## src/rtl/seg_scan_decoder.sv

```systemverilog
// Loopback monitor for a multiplexed 8-digit seven-segment scan: debounces the scan,
// decodes each digit, publishes one snapshot per frame and classifies the digit-0 trend.
module seg_scan_decoder #(
    parameter int unsigned SETTLE  = 4,
    parameter int unsigned TIMEOUT = 200000
) (
    input  logic        clk,
    input  logic        rst,
    input  logic [6:0]  seg_in,
    input  logic [7:0]  an_in,
    output logic [31:0] digits,
    output logic [7:0]  digit_valid,
    output logic        frame_done,
    output logic [1:0]  dir,
    output logic        seg_err,
    output logic        stale
);

    localparam int unsigned CntW  = $clog2(SETTLE + 1);
    localparam int unsigned IdleW = $clog2(TIMEOUT + 1);

    localparam logic [CntW-1:0]  SettleMax  = CntW'(SETTLE);
    localparam logic [CntW-1:0]  SettleLast = CntW'(SETTLE - 1);
    localparam logic [IdleW-1:0] IdleMax    = IdleW'(TIMEOUT);

    // {illegal, nibble}: blank maps to F without error, anything unknown to E with error.
    function automatic logic [4:0] decode_seg(input logic [6:0] pat);
        logic [4:0] res;
        case (pat)
            7'h40:   res = 5'h00;
            7'h79:   res = 5'h01;
            7'h24:   res = 5'h02;
            7'h30:   res = 5'h03;
            7'h19:   res = 5'h04;
            7'h12:   res = 5'h05;
            7'h02:   res = 5'h06;
            7'h78:   res = 5'h07;
            7'h00:   res = 5'h08;
            7'h10:   res = 5'h09;
            7'h7F:   res = 5'h0F;
            default: res = 5'h1E;
        endcase
        return res;
    endfunction

    function automatic logic [1:0] trend(input logic [3:0] n, input logic [3:0] p,
                                         input logic ok);
        logic [3:0] up;
        logic [3:0] down;
        logic [1:0] res;
        up   = (p == 4'd9) ? 4'd0 : p + 4'd1;
        down = (p == 4'd0) ? 4'd9 : p - 4'd1;
        if (!ok || n > 4'd9 || p > 4'd9) begin
            res = 2'b11;
        end else if (n == p) begin
            res = 2'b00;
        end else if (n == up) begin
            res = 2'b01;
        end else if (n == down) begin
            res = 2'b10;
        end else begin
            res = 2'b11;
        end
        return res;
    endfunction

    logic [14:0]      in_q;
    logic [14:0]      in_dly_q;
    logic [CntW-1:0]  stable_q;
    logic [CntW-1:0]  stable_d;
    logic [IdleW-1:0] idle_q;
    logic [IdleW-1:0] idle_d;
    logic [7:0]       seen_q;
    logic [7:0]       seen_d;
    logic [31:0]      shadow_q;
    logic [31:0]      shadow_d;
    logic [31:0]      digits_q;
    logic [31:0]      digits_d;
    logic [7:0]       valid_q;
    logic [7:0]       valid_d;
    logic             frame_done_q;
    logic             frame_done_d;
    logic [1:0]       dir_q;
    logic [1:0]       dir_d;
    logic             seg_err_q;
    logic             seg_err_d;
    logic             stale_q;
    logic             stale_d;

    logic       in_same;
    logic       capture;
    logic [7:0] an_low;
    logic       an_none;
    logic       an_multi;
    logic [2:0] an_idx;
    logic [4:0] dec;
    logic       cap_valid;
    logic       cap_multi;

    // Debounce: capture fires only on the edge where the stable count reaches SETTLE.
    always_comb begin
        in_same = (in_q == in_dly_q);
        if (!in_same) begin
            stable_d = '0;
        end else if (stable_q == SettleMax) begin
            stable_d = stable_q;
        end else begin
            stable_d = stable_q + 1'b1;
        end
        capture = in_same && (stable_q == SettleLast);
    end

    always_comb begin
        an_low   = ~in_q[7:0];
        an_none  = (an_low == 8'h00);
        an_multi = ((an_low & (an_low - 8'd1)) != 8'h00);
        an_idx   = 3'd0;
        for (int k = 0; k < 8; k++) begin
            if (an_low[k]) begin
                an_idx = 3'(k);
            end
        end
        dec       = decode_seg(in_q[14:8]);
        cap_valid = capture && !an_none && !an_multi;
        cap_multi = capture && an_multi;
    end

    always_comb begin
        seen_d       = seen_q;
        shadow_d     = shadow_q;
        digits_d     = digits_q;
        valid_d      = valid_q;
        dir_d        = dir_q;
        stale_d      = stale_q;
        frame_done_d = 1'b0;
        seg_err_d    = cap_multi || (cap_valid && dec[4]);

        if (cap_valid) begin
            idle_d = '0;
        end else if (idle_q == IdleMax) begin
            idle_d = idle_q;
        end else begin
            idle_d = idle_q + 1'b1;
        end

        // A capture always beats a coincident timeout.
        if (cap_valid) begin
            if (seen_q[an_idx]) begin
                digits_d     = shadow_q;
                valid_d      = seen_q;
                frame_done_d = 1'b1;
                stale_d      = 1'b0;
                dir_d        = trend(shadow_q[3:0], digits_q[3:0], seen_q[0] && valid_q[0]);
                seen_d       = 8'h01 << an_idx;
            end else begin
                seen_d[an_idx] = 1'b1;
            end
            shadow_d[{an_idx, 2'b00} +: 4] = dec[3:0];
        end else if (idle_d == IdleMax) begin
            stale_d = 1'b1;
            valid_d = '0;
            seen_d  = '0;
            dir_d   = 2'b00;
        end
    end

    always_ff @(posedge clk) begin
        if (rst) begin
            in_q         <= '0;
            in_dly_q     <= '0;
            stable_q     <= '0;
            idle_q       <= '0;
            seen_q       <= '0;
            shadow_q     <= '0;
            digits_q     <= '0;
            valid_q      <= '0;
            frame_done_q <= 1'b0;
            dir_q        <= 2'b00;
            seg_err_q    <= 1'b0;
            stale_q      <= 1'b0;
        end else begin
            in_q         <= {seg_in, an_in};
            in_dly_q     <= in_q;
            stable_q     <= stable_d;
            idle_q       <= idle_d;
            seen_q       <= seen_d;
            shadow_q     <= shadow_d;
            digits_q     <= digits_d;
            valid_q      <= valid_d;
            frame_done_q <= frame_done_d;
            dir_q        <= dir_d;
            seg_err_q    <= seg_err_d;
            stale_q      <= stale_d;
        end
    end

    assign digits      = digits_q;
    assign digit_valid = valid_q;
    assign frame_done  = frame_done_q;
    assign dir         = dir_q;
    assign seg_err     = seg_err_q;
    assign stale       = stale_q;

endmodule

```

## config.mk

```make
export PLATFORM = asap7
export DESIGN_NAME = seg_scan_decoder
export DESIGN_NICKNAME = d
export VERILOG_FILES = /design/src/rtl/seg_scan_decoder.sv
export SDC_FILE = /design/constraint.sdc
export NUM_CORES = 1
export LEC_CHECK = 0
export ABC_AREA = 1
export BUFFER_PORTS_ARGS = -buffer_cell BUFx2_ASAP7_75t_R
export CAP_MARGIN = 20
export CORE_MARGIN = 2
export CORE_UTILIZATION = 45
export CORNER = TC
export DETAILED_ROUTE_END_ITERATION = 7
export PLACE_DENSITY_LB_ADDON = 0.05
export SLEW_MARGIN = 15
export SYNTH_ARGS = -nofsm -noshare
export SYNTH_HDL_FRONTEND = slang
export SYNTH_SLANG_ARGS = --single-unit
```

## constraint.sdc

```tcl
# times in ps, capacitances in fF
create_clock -name clk -period 390 [get_ports clk]
set_input_delay 39 -clock clk [delete_from_list [all_inputs] [get_ports clk]]
set_output_delay 39 -clock clk [all_outputs]
set_load 1 [all_outputs]
```

### Yosys cells after proc, flatten, opt, wreduce, memory -nomap -nowiden

Index checks and enable logic that the tools add are counted.

* register bits: 136
* latch bits: 0
* bits in writable memories: 0
* bits in read-only memories: 0
* input port bits: 17
* output and inout bits: 45
* logic and storage cells: 105
* memories kept: 0

* add/sub/neg operators: 6
* multipliers: 0
* divide/modulo/power cells: 0
* $lt $le $gt $ge: 4
* equality and inequality tests: 20
* shifts and indexed selects: 3
* muxes and demuxes: 33
* bitwise logic cells: 5
* reduce and logical (&&, ||, !) cells: 22

Operator list (count)
* 5-bit case mux with 11 select lines: 1
* 8-bit two-way mux: 5
* 18-bit equality test, second input constant: 2
* 18-bit two-way mux: 2
* 32-bit bitwise mux: 1
* 4-bit by 7-bit variable shift with 32-bit output, first input constant: 1
* 4-bit by 7-bit variable part select with 32-bit output: 1
* 7-bit equality test, second input constant: 4
* 7-bit by 5-bit equality test with 1-bit output, second input constant: 3
* 18-bit by 1-bit adder with 18-bit output, second input constant: 1
* 3-bit two-way mux: 6
* 15-bit equality test: 1
* 7-bit by 6-bit equality test with 1-bit output, second input constant: 2
* 4-bit equality test: 3
* 2-bit two-way mux: 6
* 8-bit AND: 1
* 4-bit > comparator, second input constant: 2
* 8-bit logical NOT: 1
* 1-bit two-way mux: 8
* 4-bit two-way mux: 2
* 8-bit inverter: 1
* 8-bit OR: 1
* 8-bit nonzero test: 1
* 1-bit by 3-bit << shifter with 8-bit output, first input constant: 1
* 23 further kinds: 36

### Longest topological paths before layout

Gate-level depths: netlist of run 1.

* word-level depth: 15
* mapped depth: 15
* mapped depth without buffers: 14

### Least setup slack after synthesis of run 1

No wires, ideal clock.

* kind: register to register
* start point: register idle_q[0]
* end point: register valid_q[0] (netlist: digit_valid[0])
* setup time: 20.4 ps
* data arrival time: 353.8 ps
* required time: 369.6 ps
* setup slack: 15.8 ps
* cell stages (with the launch flop): 14
* buffers on the path: 1
* period minus slack after synthesis: 374.2 ps
* cell sequence: DFFHQNx1 -> NOR2x2 -> AND2x4 -> NAND2x2 -> NOR2x2 -> NAND2x2 -> NOR2x2 -> XOR2x2 -> NAND3x2 -> NOR2x2 -> AOI21x1 -> BUFx6f -> OAI21x1 -> NOR2x2

* word-level cells in the longest chain between the ends: 6
* elaborated cells on any way between the ends: 7
* classes of those cells: add/sub (1); eq/ne (2); mux (2); reduce/logical (2)

Ends and longest elaborated chain
* start, declared: RTL line 71 `logic [IdleW-1:0] idle_q;`
* start signal, assigned: RTL line 185 `idle_q <= idle_d;`
* 18-bit by 1-bit adder with 18-bit output or 18-bit equality test (tied branches): RTL line 143, 140
* 18-bit two-way mux *: RTL line 140 `end else if (idle_q == IdleMax) begin`
* 18-bit two-way mux *: RTL line 138 `if (cap_valid) begin`
* 18-bit equality test *: RTL line 159 `end else if (idle_d == IdleMax) begin`
* 2-bit nonzero test (no line) *
* 2-bit AND reduction (no line) *
* end signal, assigned: RTL line 189 `valid_q <= valid_d;`
* end, declared: RTL line 79 `logic [7:0] valid_q;`

Mark *: on every way between the ends. The rest lies on a longest branch, timed or not.
A chain may end at the register's enable or synchronous reset.

### Final worst setup path of run 1

* start point: register in_q[5]
* end point: register shadow_q[5]

* word-level cells in the longest chain between the ends: 7
* elaborated cells on any way between the ends: 18
* classes of those cells: add/sub (2); eq/ne (1); shift (2); mux (4); bitwise (2); reduce/logical (7)

Ends and longest elaborated chain
* start, declared: RTL line 67 `logic [14:0] in_q;`
* start signal, assigned: RTL line 182 `in_q <= {seg_in, an_in};`
* 8-bit inverter: RTL line 114 `an_low = ~in_q[7:0];`
* 3-bit two-way mux (3 in a row): RTL line 119 `if (an_low[k]) begin`
* 5-bit negation with 7-bit output: RTL line 158 `shadow_d[{an_idx, 2'b00} +: 4] = dec[3:0];`
* 4-bit by 7-bit variable part select with 32-bit output or 4-bit by 7-bit variable shift with 32-bit output (tied branches): RTL line 158
* 32-bit bitwise mux: RTL line 158
* end signal, assigned: RTL line 187 `shadow_q <= shadow_d;`
* end, declared: RTL line 75 `logic [31:0] shadow_q;`

Parallel ways exist; a longest one is shown, timed or not.

==> results of run 1 <==
==> worst paths after layout <==
kind / cells past startpoint / from / to / slack [ps]
min: 4 / an_in[2] / in_q[2] / 7
min reg2reg: 1 / shadow_q[4] / shadow_q[4] / 55
max: 13 / in_q[5] / shadow_q[5] / 10
max reg2reg: 13 / in_q[5] / shadow_q[5] / 10
==> flip-flops by register name (all words and copies together) (netlist names) <==
register,cells
in_q,15
frame_done,1
in_dly_q,15
stable_q,3
idle_q,18
seg_err,1
shadow_q,32
digit_valid,8
stale,1
digits,32
dir,2
seen_q,8
==> timing repair <==
action,CTS,global route
gates resized for setup,3,10
setup endpoints to repair,3,59
pin swaps,0,13
gates cloned,0,1
hold buffers,30,0
endpoints found under the hold margin,15,0
setup buffers,0,9
==> power by group through the flow <==
stage | sequential [mW] | clock (mW) | combinational (mW)
detailed placement | 0.436 | 0 | 0.0615
floorplan | 0.436 | 0 | 0.0474
global placement | 0.436 | 0 | 0.0613
global route | 0.422 | 0.453 | 0.0716
CTS | 0.423 | 0.440 | 0.0666
finish | 0.423 | 0.434 | 0.0680
==> area by class of cell <==
cell class | instances | area, µm²
Clock inverter | 7 | 0.6415
Tap cell | 108 | 3.149
Clock buffer | 24 | 4.768
Timing Repair Buffer | 147 | 12.12
Fill cell | 1153 | 98.65
Sequential cell | 136 | 39.69
Multi-Input combinational cell | 484 | 52.21
Inverter | 119 | 5.293
==> per-layer routing <==
layer	GRT usage	up-vias
M7	0	-
M6	0	0
M5	0.01504	0
M4	0.01787	42
M3	0.1246	196
M2	0.1379	3344
M1	-	2710
==> cells by family (layout without fill, tap and decap cells) <==
logic type,Yosys count,count (layout),synth area share
AND/OR/NAND/NOR,294,294,0.2915
AO/OA/AOI/OAI,155,155,0.1721
buffers and inverters,152,297,0.08382
flip-flops,136,136,0.3958
XOR/XNOR,35,35,0.05675
==> cell usage in the layout (no fill, tap or decap), types with 29 or more instances in the layout <==
cell type  netlist  routed
BUFx3            8      46
OA211x2         45      45
AND2x2          34      34
NAND2x1         95      95
INVx1          115     113
AO21x1          29      29
OAI21x1         31      31
NOR2x1          61      60
AOI21x1         35      35
DFFHQNx1       136     134
BUFx2           17      93
==> worst max-delay path, cell delays in order (launching register included) <==
cell and delay, ps:
DFFHQNx1 69, XNOR2x2 43, NAND2x1 14, NOR2x1 12
NAND2x1 17, NOR2x1 22, NAND3x1 31, BUFx6f 26
INVx1 27, NAND2x1 22, NOR2x1 25, INVx2 17
NAND2x1 10, OA211x2 35
==> stage by stage <==
step / worst slack (ps) / instances / util / hold slack [ps]
after floorplan: 15.76 / 772 / - / 46.03
after global placement: 2.147 / 954 / 0.5036 / 55.04
after detailed placement: -3.644 / 954 / 0.5036 / 55.40
after CTS: 0.02653 / 1015 / 0.5391 / 5.210
after global routing: -5.103 / 1025 / 0.5444 / 1.420
final: 9.720 / 1025 / 0.5444 / 7.244
==> Yosys cell counts, types with 2 or more instances <==
library cell    n  share of area
BUFx4f          2         0.0023
NOR2x2         22          0.032
OAI21x1        31          0.036
BUFx2          17          0.012
AND4x1          5         0.0051
XNOR2x2        11          0.018
INVx2           4         0.0023
AOI21x1        35          0.041
NOR3x1          6         0.0096
OR2x2           3         0.0026
OR4x1          10          0.010
AND3x1         23          0.020
AND2x4         15          0.022
BUFx6f          4         0.0058
DFFHQNx1      136           0.40
OA211x2        45          0.052
INVx1         115          0.050
AO21x1         29          0.025
BUFx3           8         0.0070
AND2x2         34          0.030
NAND2x2         3         0.0044
NAND2x1        95          0.083
XNOR2x1         4         0.0070
NAND3x1         4         0.0064
NOR2x1         61          0.053
OA21x2         12          0.012
OR3x1          12          0.010
XOR2x2         19          0.030
==> summary.txt, run 1 <==
Status -> complete, no violations
Hold Vio Cnt, Final -> 0
CP Launch Type -> register
Detailed-route DRC error count -> 0
TritonRoute pass-1 iters -> 3
# rows -> 54
Sum Neg Setup Slack -> 0 ps
Final setup viols -> 0
Clock net sink count -> 136
Cell Pwr Density -> 7847 mW/mm²
Pin count of the biggest net entering global routing -> 49
Synth Instances -> 772
GPL Wtd Cong -> 0.5431
Post-place instance area -> 109.0 µm²
Wire per inst -> 1.731 µm
Initial Util -> 0.4628
Internal -> 711.0 µW
HP Class -> primary input to register
Sequential share of the synthesized area -> 0.3958
Root Driver -> BUFx4
TritonCTS clock tree -> done
Post-DRT Antenna Nets -> 0
RSZ-0062 raised after global routing -> yes
Post-DP HPWL -> 1.347 mm
Final instance area -> 117.9 µm²
Share of layout cells above drive strength 1 -> 0.3871
Worst-skew pair later-pin latency -> 85 ps
First-pass GRT wire length -> 2.915 mm
Min cycle time layout -> 380.3 ps
CTS max path bufs -> 2
Netlist Area Pre-Place -> 100.2 µm²
Kind of critical path -> register to register
Seq pwr share -> 0.457
Slew HR -> 0.5824
Nature of the critical path endpoint -> register
Core ar. -> 216.5 µm²
Antenna diodes -> 0
Ys flop type -> DFFHQNx1
Chip Width -> 18.92 µm
DRT iter0 DRCs -> 92
DIE AREA -> 358.0 µm²
Final cycle utilization of the critical path -> 0.9751
Maximum VDD drop -> 2891 µV
Top Layer Used -> M5
Vias -> 6292
PortBufs -> 61
Ports -> 62
Grt total ovfl -> 0
Net Sw Frac -> 0.2311
Avg Cell Area, Syn -> 0.1298 µm²
CP max FO -> 6
GRT Overall Usage -> 0.06094
Net Sw Power -> 213.7 µW
M2 wire length -> 771 µm
Yosys cell types -> 35
Vias/cell -> 6.139
Req. time, crit path -> 466 ps
Fin. max-slew vios -> 0
Static Leak -> 119.8 nW
Syn nets -> 789
Nets -> 922
Max Fclk -> 2630 MHz
Reg clk slew, reported paths -> 14 ps
Max-cap viol count -> 0
Asr flop ratio synth -> 0
Wirelength, routed -> 1.774 mm
Power share of the combinational group -> 0.074
Yosys warning total -> 1
Worst slew pin tran -> 133.6 ps
WL M4 -> 87 µm
Synthesis-to-layout area growth -> 17.64%
Synthesis-stage register bit count -> 136
Crit path arrival time -> 456 ps
Total power -> 924.8 µW
TritonCTS buffer count -> 17
CTS HTree Levels -> 4
Final Skew -> 6.380 ps
Chip height -> 18.92 µm
Number of global-route vias before repair -> 6051
DR WL M3 -> 879 µm
Clock Power Share -> 0.469
Power figures use the tool's default switching activity.
==> inputs of run 2 (changes only) <==
- SETUP_SLACK_MARGIN: unset -> 30.0
- TNS_END_PERCENT: unset -> 20
- clock period: 390 -> 460 ps (I/O delays scaled with it)
==> summary.txt, run 2 (synthesis gave the netlist of run 1 again) <==
Antenna diodes -> 0 (unchanged)
Wire per inst -> 1.813 µm (was 1.731 µm)
TritonRoute pass-1 iters -> 4 (was 3)
CP Launch Type -> register (unchanged)
# fillers -> 1138 (was 1153)
Final instance area -> 115.2 µm² (was 117.9 µm²)
M2 wire length -> 759 µm (was 771 µm)
Post-place instance area -> 105.9 µm² (was 109.0 µm²)
Nature of the critical path endpoint -> register (unchanged)
Worst-skew pair later-pin latency -> 84 ps (was 85 ps)
Slowest CP cell -> DFFHQNx2 (was DFFHQNx1)
Cell Pwr Density -> 7404 mW/mm² (was 7847 mW/mm²)
PortBufs -> 61 (unchanged)
Slew HR -> 0.4814 (was 0.5824)
CP max stage delay -> 71 ps (was 69 ps)
Top delay family on crit path -> simple AND/OR/NAND/NOR gates (unchanged)
Initial Util -> 0.4628 (unchanged)
Final Util -> 0.5321 (was 0.5444)
Root Driver -> BUFx4 (unchanged)
DR WL M3 -> 910 µm (was 879 µm)
Static Leak -> 113.5 nW (was 119.8 nW)
Power share of the combinational group -> 0.058 (was 0.074)
Post-DP HPWL -> 1.359 mm (was 1.347 mm)
First-pass GRT wire length -> 2.927 mm (was 2.915 mm)
Instance count on the critical path -> 15 (was 13)
Chip height -> 18.92 µm (unchanged)
Min cycle time layout -> 409.5 ps (was 380.3 ps)
WHS Endpoint -> in_q[7] (was in_q[2])
Detailed-route DRC error count -> 0 (unchanged)
DIE AREA -> 358.0 µm² (unchanged)
Crit path arrival time -> 479 ps (was 456 ps)
Hold_sp -> an_in[7] (was an_in[2])
Most frequent cells in the layout -> 134 x DFFHQNx1, 113 x INVx1, 95 x NAND2x1 (unchanged)
CP bufs+invs -> 3 (unchanged)
Reg2reg path depth -> 15 (was 13)
Critical-path cell list -> NOR2x2 -> AND2x4 -> NAND2x2 -> NOR2x2 -> NAND2x2 -> INVx2 -> AOI21x1 -> NOR2x1 -> INVx1 -> OAI21x1 -> NOR2x2 -> AOI21x1 -> BUFx3 -> AND2x2 -> NOR2x2 (was XNOR2x2 -> NAND2x1 -> NOR2x1 -> NAND2x1 -> NOR2x1 -> NAND3x1 -> BUFx6f -> INVx1 -> NAND2x1 -> NOR2x1 -> INVx2 -> NAND2x1 -> OA211x2)
Req. time, crit path -> 529 ps (was 466 ps)
Hold Vio Cnt, Final -> 0 (unchanged)
Vias -> 6255 (was 6292)
CTS max path bufs -> 2 (unchanged)
CTS HTree Levels -> 4 (unchanged)
Net Sw Frac -> 0.2208 (was 0.2311)
Grt total ovfl -> 0 (unchanged)
TritonCTS buffer count -> 17 (unchanged)
Wirelength, routed -> 1.780 mm (was 1.774 mm)
Internal -> 664.5 µW (was 711.0 µW)
Seq pwr share -> 0.422 (was 0.457)
CP max FO -> 12 (was 6)
Non-filler instance count after layout -> 982 (was 1025)
Most frequent CP cell -> NOR2x2 (was NAND2x1)
Hold path depth -> 4 (unchanged)
Final Skew -> 5.047 ps (was 6.380 ps)
Net Sw Power -> 188.3 µW (was 213.7 µW)
Final setup viols -> 0 (unchanged)
HP Class -> primary input to register (unchanged)
Kind of critical path -> register to register (unchanged)
Reg2Reg Setup Slack -> 51 ps (was 10 ps)
Pin count of the biggest net entering global routing -> 48 (was 49)
TritonCTS clock tree -> done (unchanged)
Clock net sink count -> 136 (unchanged)
WL M4 -> 79 µm (was 87 µm)
Post-CTS Setup Inserts -> 0 (unchanged)
Vias/cell -> 6.370 (was 6.139)
Ports -> 62 (unchanged)
Hold Slack -> 15.31 ps (was 7.244 ps)
Synthesis-to-layout area growth -> 14.97% (was 17.64%)
Worst slew pin tran -> 166.0 ps (was 133.6 ps)
Clock Power Share -> 0.519 (was 0.469)
Max-cap viol count -> 0 (unchanged)
Post-DRT Antenna Nets -> 0 (unchanged)
Maximum VDD drop -> 3417 µV (was 2891 µV)
Fin. max-slew vios -> 0 (unchanged)
GRT Overall Usage -> 0.06185 (was 0.06094)
Final cycle utilization of the critical path -> 0.8902 (was 0.9751)
RSZ-0062 raised after global routing -> no (was yes)
Max Fclk -> 2442 MHz (was 2630 MHz)
Status -> complete, no violations (unchanged)
Nets -> 878 (was 922)
Most common cell after layout, fill and taps aside -> DFFHQNx1 (unchanged)
Reg-to-Reg End -> seen_q[1] (was shadow_q[5])
Sum Neg Setup Slack -> 0 ps (unchanged)
GPL Wtd Cong -> 0.5490 (was 0.5431)
Number of global-route vias before repair -> 5998 (was 6051)
Reg-to-Reg Start -> idle_q[0] (was in_q[5])
Reg clk slew, reported paths -> 16 ps (was 14 ps)
Cells after DPL -> 920 (was 954)
Core ar. -> 216.5 µm² (unchanged)
Chip Width -> 18.92 µm (unchanged)
DRT iter0 DRCs -> 112 (was 92)
# rows -> 54 (unchanged)
Share of layout cells above drive strength 1 -> 0.3558 (was 0.3871)
==> run 2: final cells by class <==
class | count | area [µm²] | area share
repair buffers | 103 | 7.888 | 0.06847
flip-flops and latches | 136 | 39.69 | 0.3445
well taps | 108 | 3.149 | 0.02734
clock buffers | 25 | 6.036 | 0.05240
inverters | 119 | 5.293 | 0.04594
clock inverters | 7 | 0.8748 | 0.007594
multi-input cells | 484 | 52.27 | 0.4537
==> run 2: how the worst max path moves through the flow <==
stage	from	to
global route	in_q[4]	seen_q[3]
global placement	in_q[7]	shadow_q[15]
detailed placement	in_q[7]	shadow_q[15]
floorplan	idle_q[0]	digit_valid[0]
finish	idle_q[0]	seen_q[1]
CTS	in_q[7]	seen_q[3]
==> run 2: per-layer routing <==
layer,vias up,share of wire,track usage
M7,-,0,0
M6,0,0,0
M5,0,0.017,0.01272
M4,36,0.044,0.02110
M3,181,0.51,0.1301
M2,3414,0.43,0.1351
M1,2624,-,-
==> run 2: through the flow <==
step	setup WS [ps]	total power, mW
after global placement	45.01	0.4168
final	50.52	0.8530
after CTS	34.49	0.8577
after detailed placement	36.37	0.4171
after floorplan	85.76	0.4101
after global routing	30.34	0.8710
==> run 2: worst register-to-register path, stage delays in order, from the launching register on <==
cell	delay, ps
DFFHQNx2	71
NOR2x2	26
AND2x4	28
NAND2x2	25
NOR2x2	28
NAND2x2	28
INVx2	15
AOI21x1	15
NOR2x1	15
INVx1	15
OAI21x1	17
NOR2x2	20
AOI21x1	14
BUFx3	33
AND2x2	35
NOR2x2	10
==> run 2: timing repair <==
action | 4_1_cts | 5_1_grt
setup endpoints to repair | 0 | 27
resized for setup | 0 | 5
hold endpoints to repair | 15 | 0
hold buffers | 30 | 0
==> run 2: power by group through the flow <==
stage	clock [mW]	sequential, mW	combinational (mW)
detailed placement	0	0.371	0.0456
floorplan	0	0.370	0.0402
CTS	0.447	0.360	0.0500
global placement	0	0.371	0.0454
finish	0.443	0.360	0.0496
global route	0.459	0.360	0.0524
==> inputs of run 3 (changes only) <==
--- a/config.mk
+++ b/config.mk
@@ -12,6 +12,7 @@
 export CORE_UTILIZATION = 45
 export CORNER = TC
+export CTS_CLUSTER_SIZE = 16
 export DETAILED_ROUTE_END_ITERATION = 7
-export PLACE_DENSITY_LB_ADDON = 0.05
+export PLACE_DENSITY = 0.67
 export SETUP_SLACK_MARGIN = 30.0
 export SLEW_MARGIN = 15
==> constraint.sdc (replaced) <==
# times in ps, capacitances in fF
create_clock -name clk -period 460 [get_ports clk]
set_input_delay 138 -clock clk [delete_from_list [all_inputs] [get_ports clk]]
set_output_delay 138 -clock clk [all_outputs]
set_load 1 [all_outputs]
==> summary.txt, run 3 (synthesis gave the netlist of run 1 again) <==
Status -> complete, no violations (unchanged)
# fillers -> 1125 (was 1138)
Req. time, crit path -> 531 ps (was 529 ps)
TritonCTS clock tree -> done (unchanged)
Reg2Reg Setup Slack -> 49 ps (was 51 ps)
Slowest CP cell -> DFFHQNx1 (was DFFHQNx2)
Dpl ws -> 33.16 ps (was 36.37 ps)
Nature of the critical path endpoint -> register (unchanged)
TritonCTS buffer count -> 17 (unchanged)
Number of global-route vias before repair -> 5613 (was 5998)
Multi-input logic area -> 52.27 µm² (unchanged)
Slew HR -> 0.6035 (was 0.4814)
CP max stage delay -> 74 ps (was 71 ps)
Net Sw Frac -> 0.2366 (was 0.2208)
CTS HTree Levels -> 4 (unchanged)
Internal -> 601.0 µW (was 664.5 µW)
Core ar. -> 216.5 µm² (unchanged)
Kind of critical path -> register to register (unchanged)
CP max FO -> 20 (was 12)
Reg2reg path depth -> 15 (unchanged)
RSZ-0062 raised after global routing -> yes (was no)
Post-CTS Hold Buffers -> 0 (was 30)
Chip height -> 18.92 µm (unchanged)
Cell Pwr Density -> 6961 mW/mm² (was 7404 mW/mm²)
Sum Neg Setup Slack -> 0 ps (unchanged)
Pin count of the biggest net entering global routing -> 49 (was 48)
Instance count on the critical path -> 15 (unchanged)
Most frequent CP cell -> NOR2x2 (unchanged)
Worst slew pin tran -> 126.9 ps (was 166.0 ps)
Crit path arrival time -> 482 ps (was 479 ps)
Nets -> 858 (was 878)
DRT iter0 DRCs -> 109 (was 112)
Hold path depth -> 1 (was 4)
GPL Wtd Cong -> 0.5359 (was 0.5490)
Initial Util -> 0.4628 (unchanged)
Vias/cell -> 6.249 (was 6.370)
Clock Power Share -> 0.484 (was 0.519)
CP Launch Type -> register (unchanged)
Post-place instance area -> 106.4 µm² (was 105.9 µm²)
Top delay family on crit path -> simple AND/OR/NAND/NOR gates (unchanged)
Net Sw Power -> 186.3 µW (was 188.3 µW)
PortBufs -> 61 (unchanged)
Antenna diodes -> 0 (unchanged)
GRT Overall Usage -> 0.05621 (was 0.06185)
Cells after DPL -> 926 (was 920)
Worst-skew pair later-pin latency -> 85 ps (was 84 ps)
Seq pwr share -> 0.456 (was 0.422)
Detailed-route DRC error count -> 0 (unchanged)
Maximum VDD drop -> 2286 µV (was 3417 µV)
Clock net sink count -> 136 (unchanged)
DIE AREA -> 358.0 µm² (unchanged)
Final cycle utilization of the critical path -> 0.8928 (was 0.8902)
Ports -> 62 (unchanged)
Critical path startpoint -> idle_q[0] (unchanged)
WHS Endpoint -> shadow_q[28] (was in_q[7])
Chip Width -> 18.92 µm (unchanged)
Hold_sp -> shadow_q[28] (was an_in[7])
Critical-path cell list -> NOR2x2 -> AND2x4 -> NAND2x2 -> NOR2x2 -> NAND2x2 -> INVx2 -> AOI21x1 -> NOR2x1 -> INVx1 -> OAI21x1 -> NOR2x2 -> AOI21x1 -> BUFx6f -> AND2x4 -> NOR2x2 (was NOR2x2 -> AND2x4 -> NAND2x2 -> NOR2x2 -> NAND2x2 -> INVx2 -> AOI21x1 -> NOR2x1 -> INVx1 -> OAI21x1 -> NOR2x2 -> AOI21x1 -> BUFx3 -> AND2x2 -> NOR2x2)
Grt total ovfl -> 0 (unchanged)
Register area -> 39.67 µm² (was 39.69 µm²)
Root Driver -> BUFx4 (unchanged)
Share of layout cells above drive strength 1 -> 0.3384 (was 0.3558)
Non-filler instance count after layout -> 962 (was 982)
CP bufs+invs -> 3 (unchanged)
Max-cap viol count -> 0 (unchanged)
Final setup viols -> 0 (unchanged)
Vias -> 6012 (was 6255)
Synthesis-to-layout area growth -> 12.91% (was 14.97%)
Final instance area -> 113.1 µm² (was 115.2 µm²)
Max Fclk -> 2435 MHz (was 2442 MHz)
# rows -> 54 (unchanged)
Final Skew -> 6.353 ps (was 5.047 ps)
Post-DP HPWL -> 1.235 mm (was 1.359 mm)
Post-DRT Antenna Nets -> 0 (unchanged)
Hold Slack -> 55.57 ps (was 15.31 ps)
Fin. max-slew vios -> 0 (unchanged)
Wirelength, routed -> 1.634 mm (was 1.780 mm)
Reg clk slew, reported paths -> 16 ps (about the same)
Power share of the combinational group -> 0.060 (was 0.058)
Most frequent cells in the layout -> 135 x DFFHQNx1, 114 x INVx1, 95 x NAND2x1 (was 134 x DFFHQNx1, 113 x INVx1, 95 x NAND2x1)
Reg-to-Reg End -> dir[0] (was seen_q[1])
Slack of the critical path -> 49.33 ps (was 50.52 ps)
Wire per inst -> 1.699 µm (was 1.813 µm)
First-pass GRT wire length -> 2.701 mm (was 2.927 mm)
HP Class -> register to register (was primary input to register)
Static Leak -> 111.2 nW (was 113.5 nW)
TritonRoute pass-1 iters -> 3 (was 4)
Min cycle time layout -> 410.7 ps (was 409.5 ps)
Final Util -> 0.5225 (was 0.5321)
Most common cell after layout, fill and taps aside -> DFFHQNx1 (unchanged)
CTS max path bufs -> 2 (unchanged)
Total power -> 787.4 µW (was 853.0 µW)
Hold Vio Cnt, Final -> 0 (unchanged)
Reg-to-Reg Start -> idle_q[0] (unchanged)
==> run 3: layer usage <==
metal,global-route usage,wire (µm)
M2,0.1326,735
M3,0.1099,786
M4,0.01927,86
M5,0.01162,25
M6,0,0
M7,0,0
==> run 3: cell type report <==
type	count	area share
Multi-Input combinational cell	484	0.4620
Sequential cell	136	0.3507
Timing Repair Buffer	83	0.05890
Inverter	119	0.04666
Clock buffer	23	0.04240
Tap cell	108	0.02784
Clock inverter	9	0.01147
==> run 3: power by group through the flow <==
stage / combinational, mW / clock (mW) / sequential, mW
floorplan: 0.0402 / 0 / 0.370
global placement: 0.0466 / 0 / 0.371
detailed placement: 0.0467 / 0 / 0.371
CTS: 0.0468 / 0.385 / 0.360
global route: 0.0496 / 0.395 / 0.359
finish: 0.0470 / 0.381 / 0.359
==> run 3: worst max-delay path by stage <==
| stage | to |
|---|---|
| 2_1_floorplan | digit_valid[0] |
| 6_report | dir[0] |
| 5_1_grt | digit_valid[6] |
| 3_5_place_dp | seen_q[1] |
| 4_1_cts | shadow_q[25] |
| 3_3_place_gp | seen_q[0] |
==> run 3: timing repair <==
item                                    4_1_cts  5_1_grt
pin swaps                                     0        1
resized for setup                             0        2
endpoints found under the setup margin        2       27
setup buffers                                 2        2
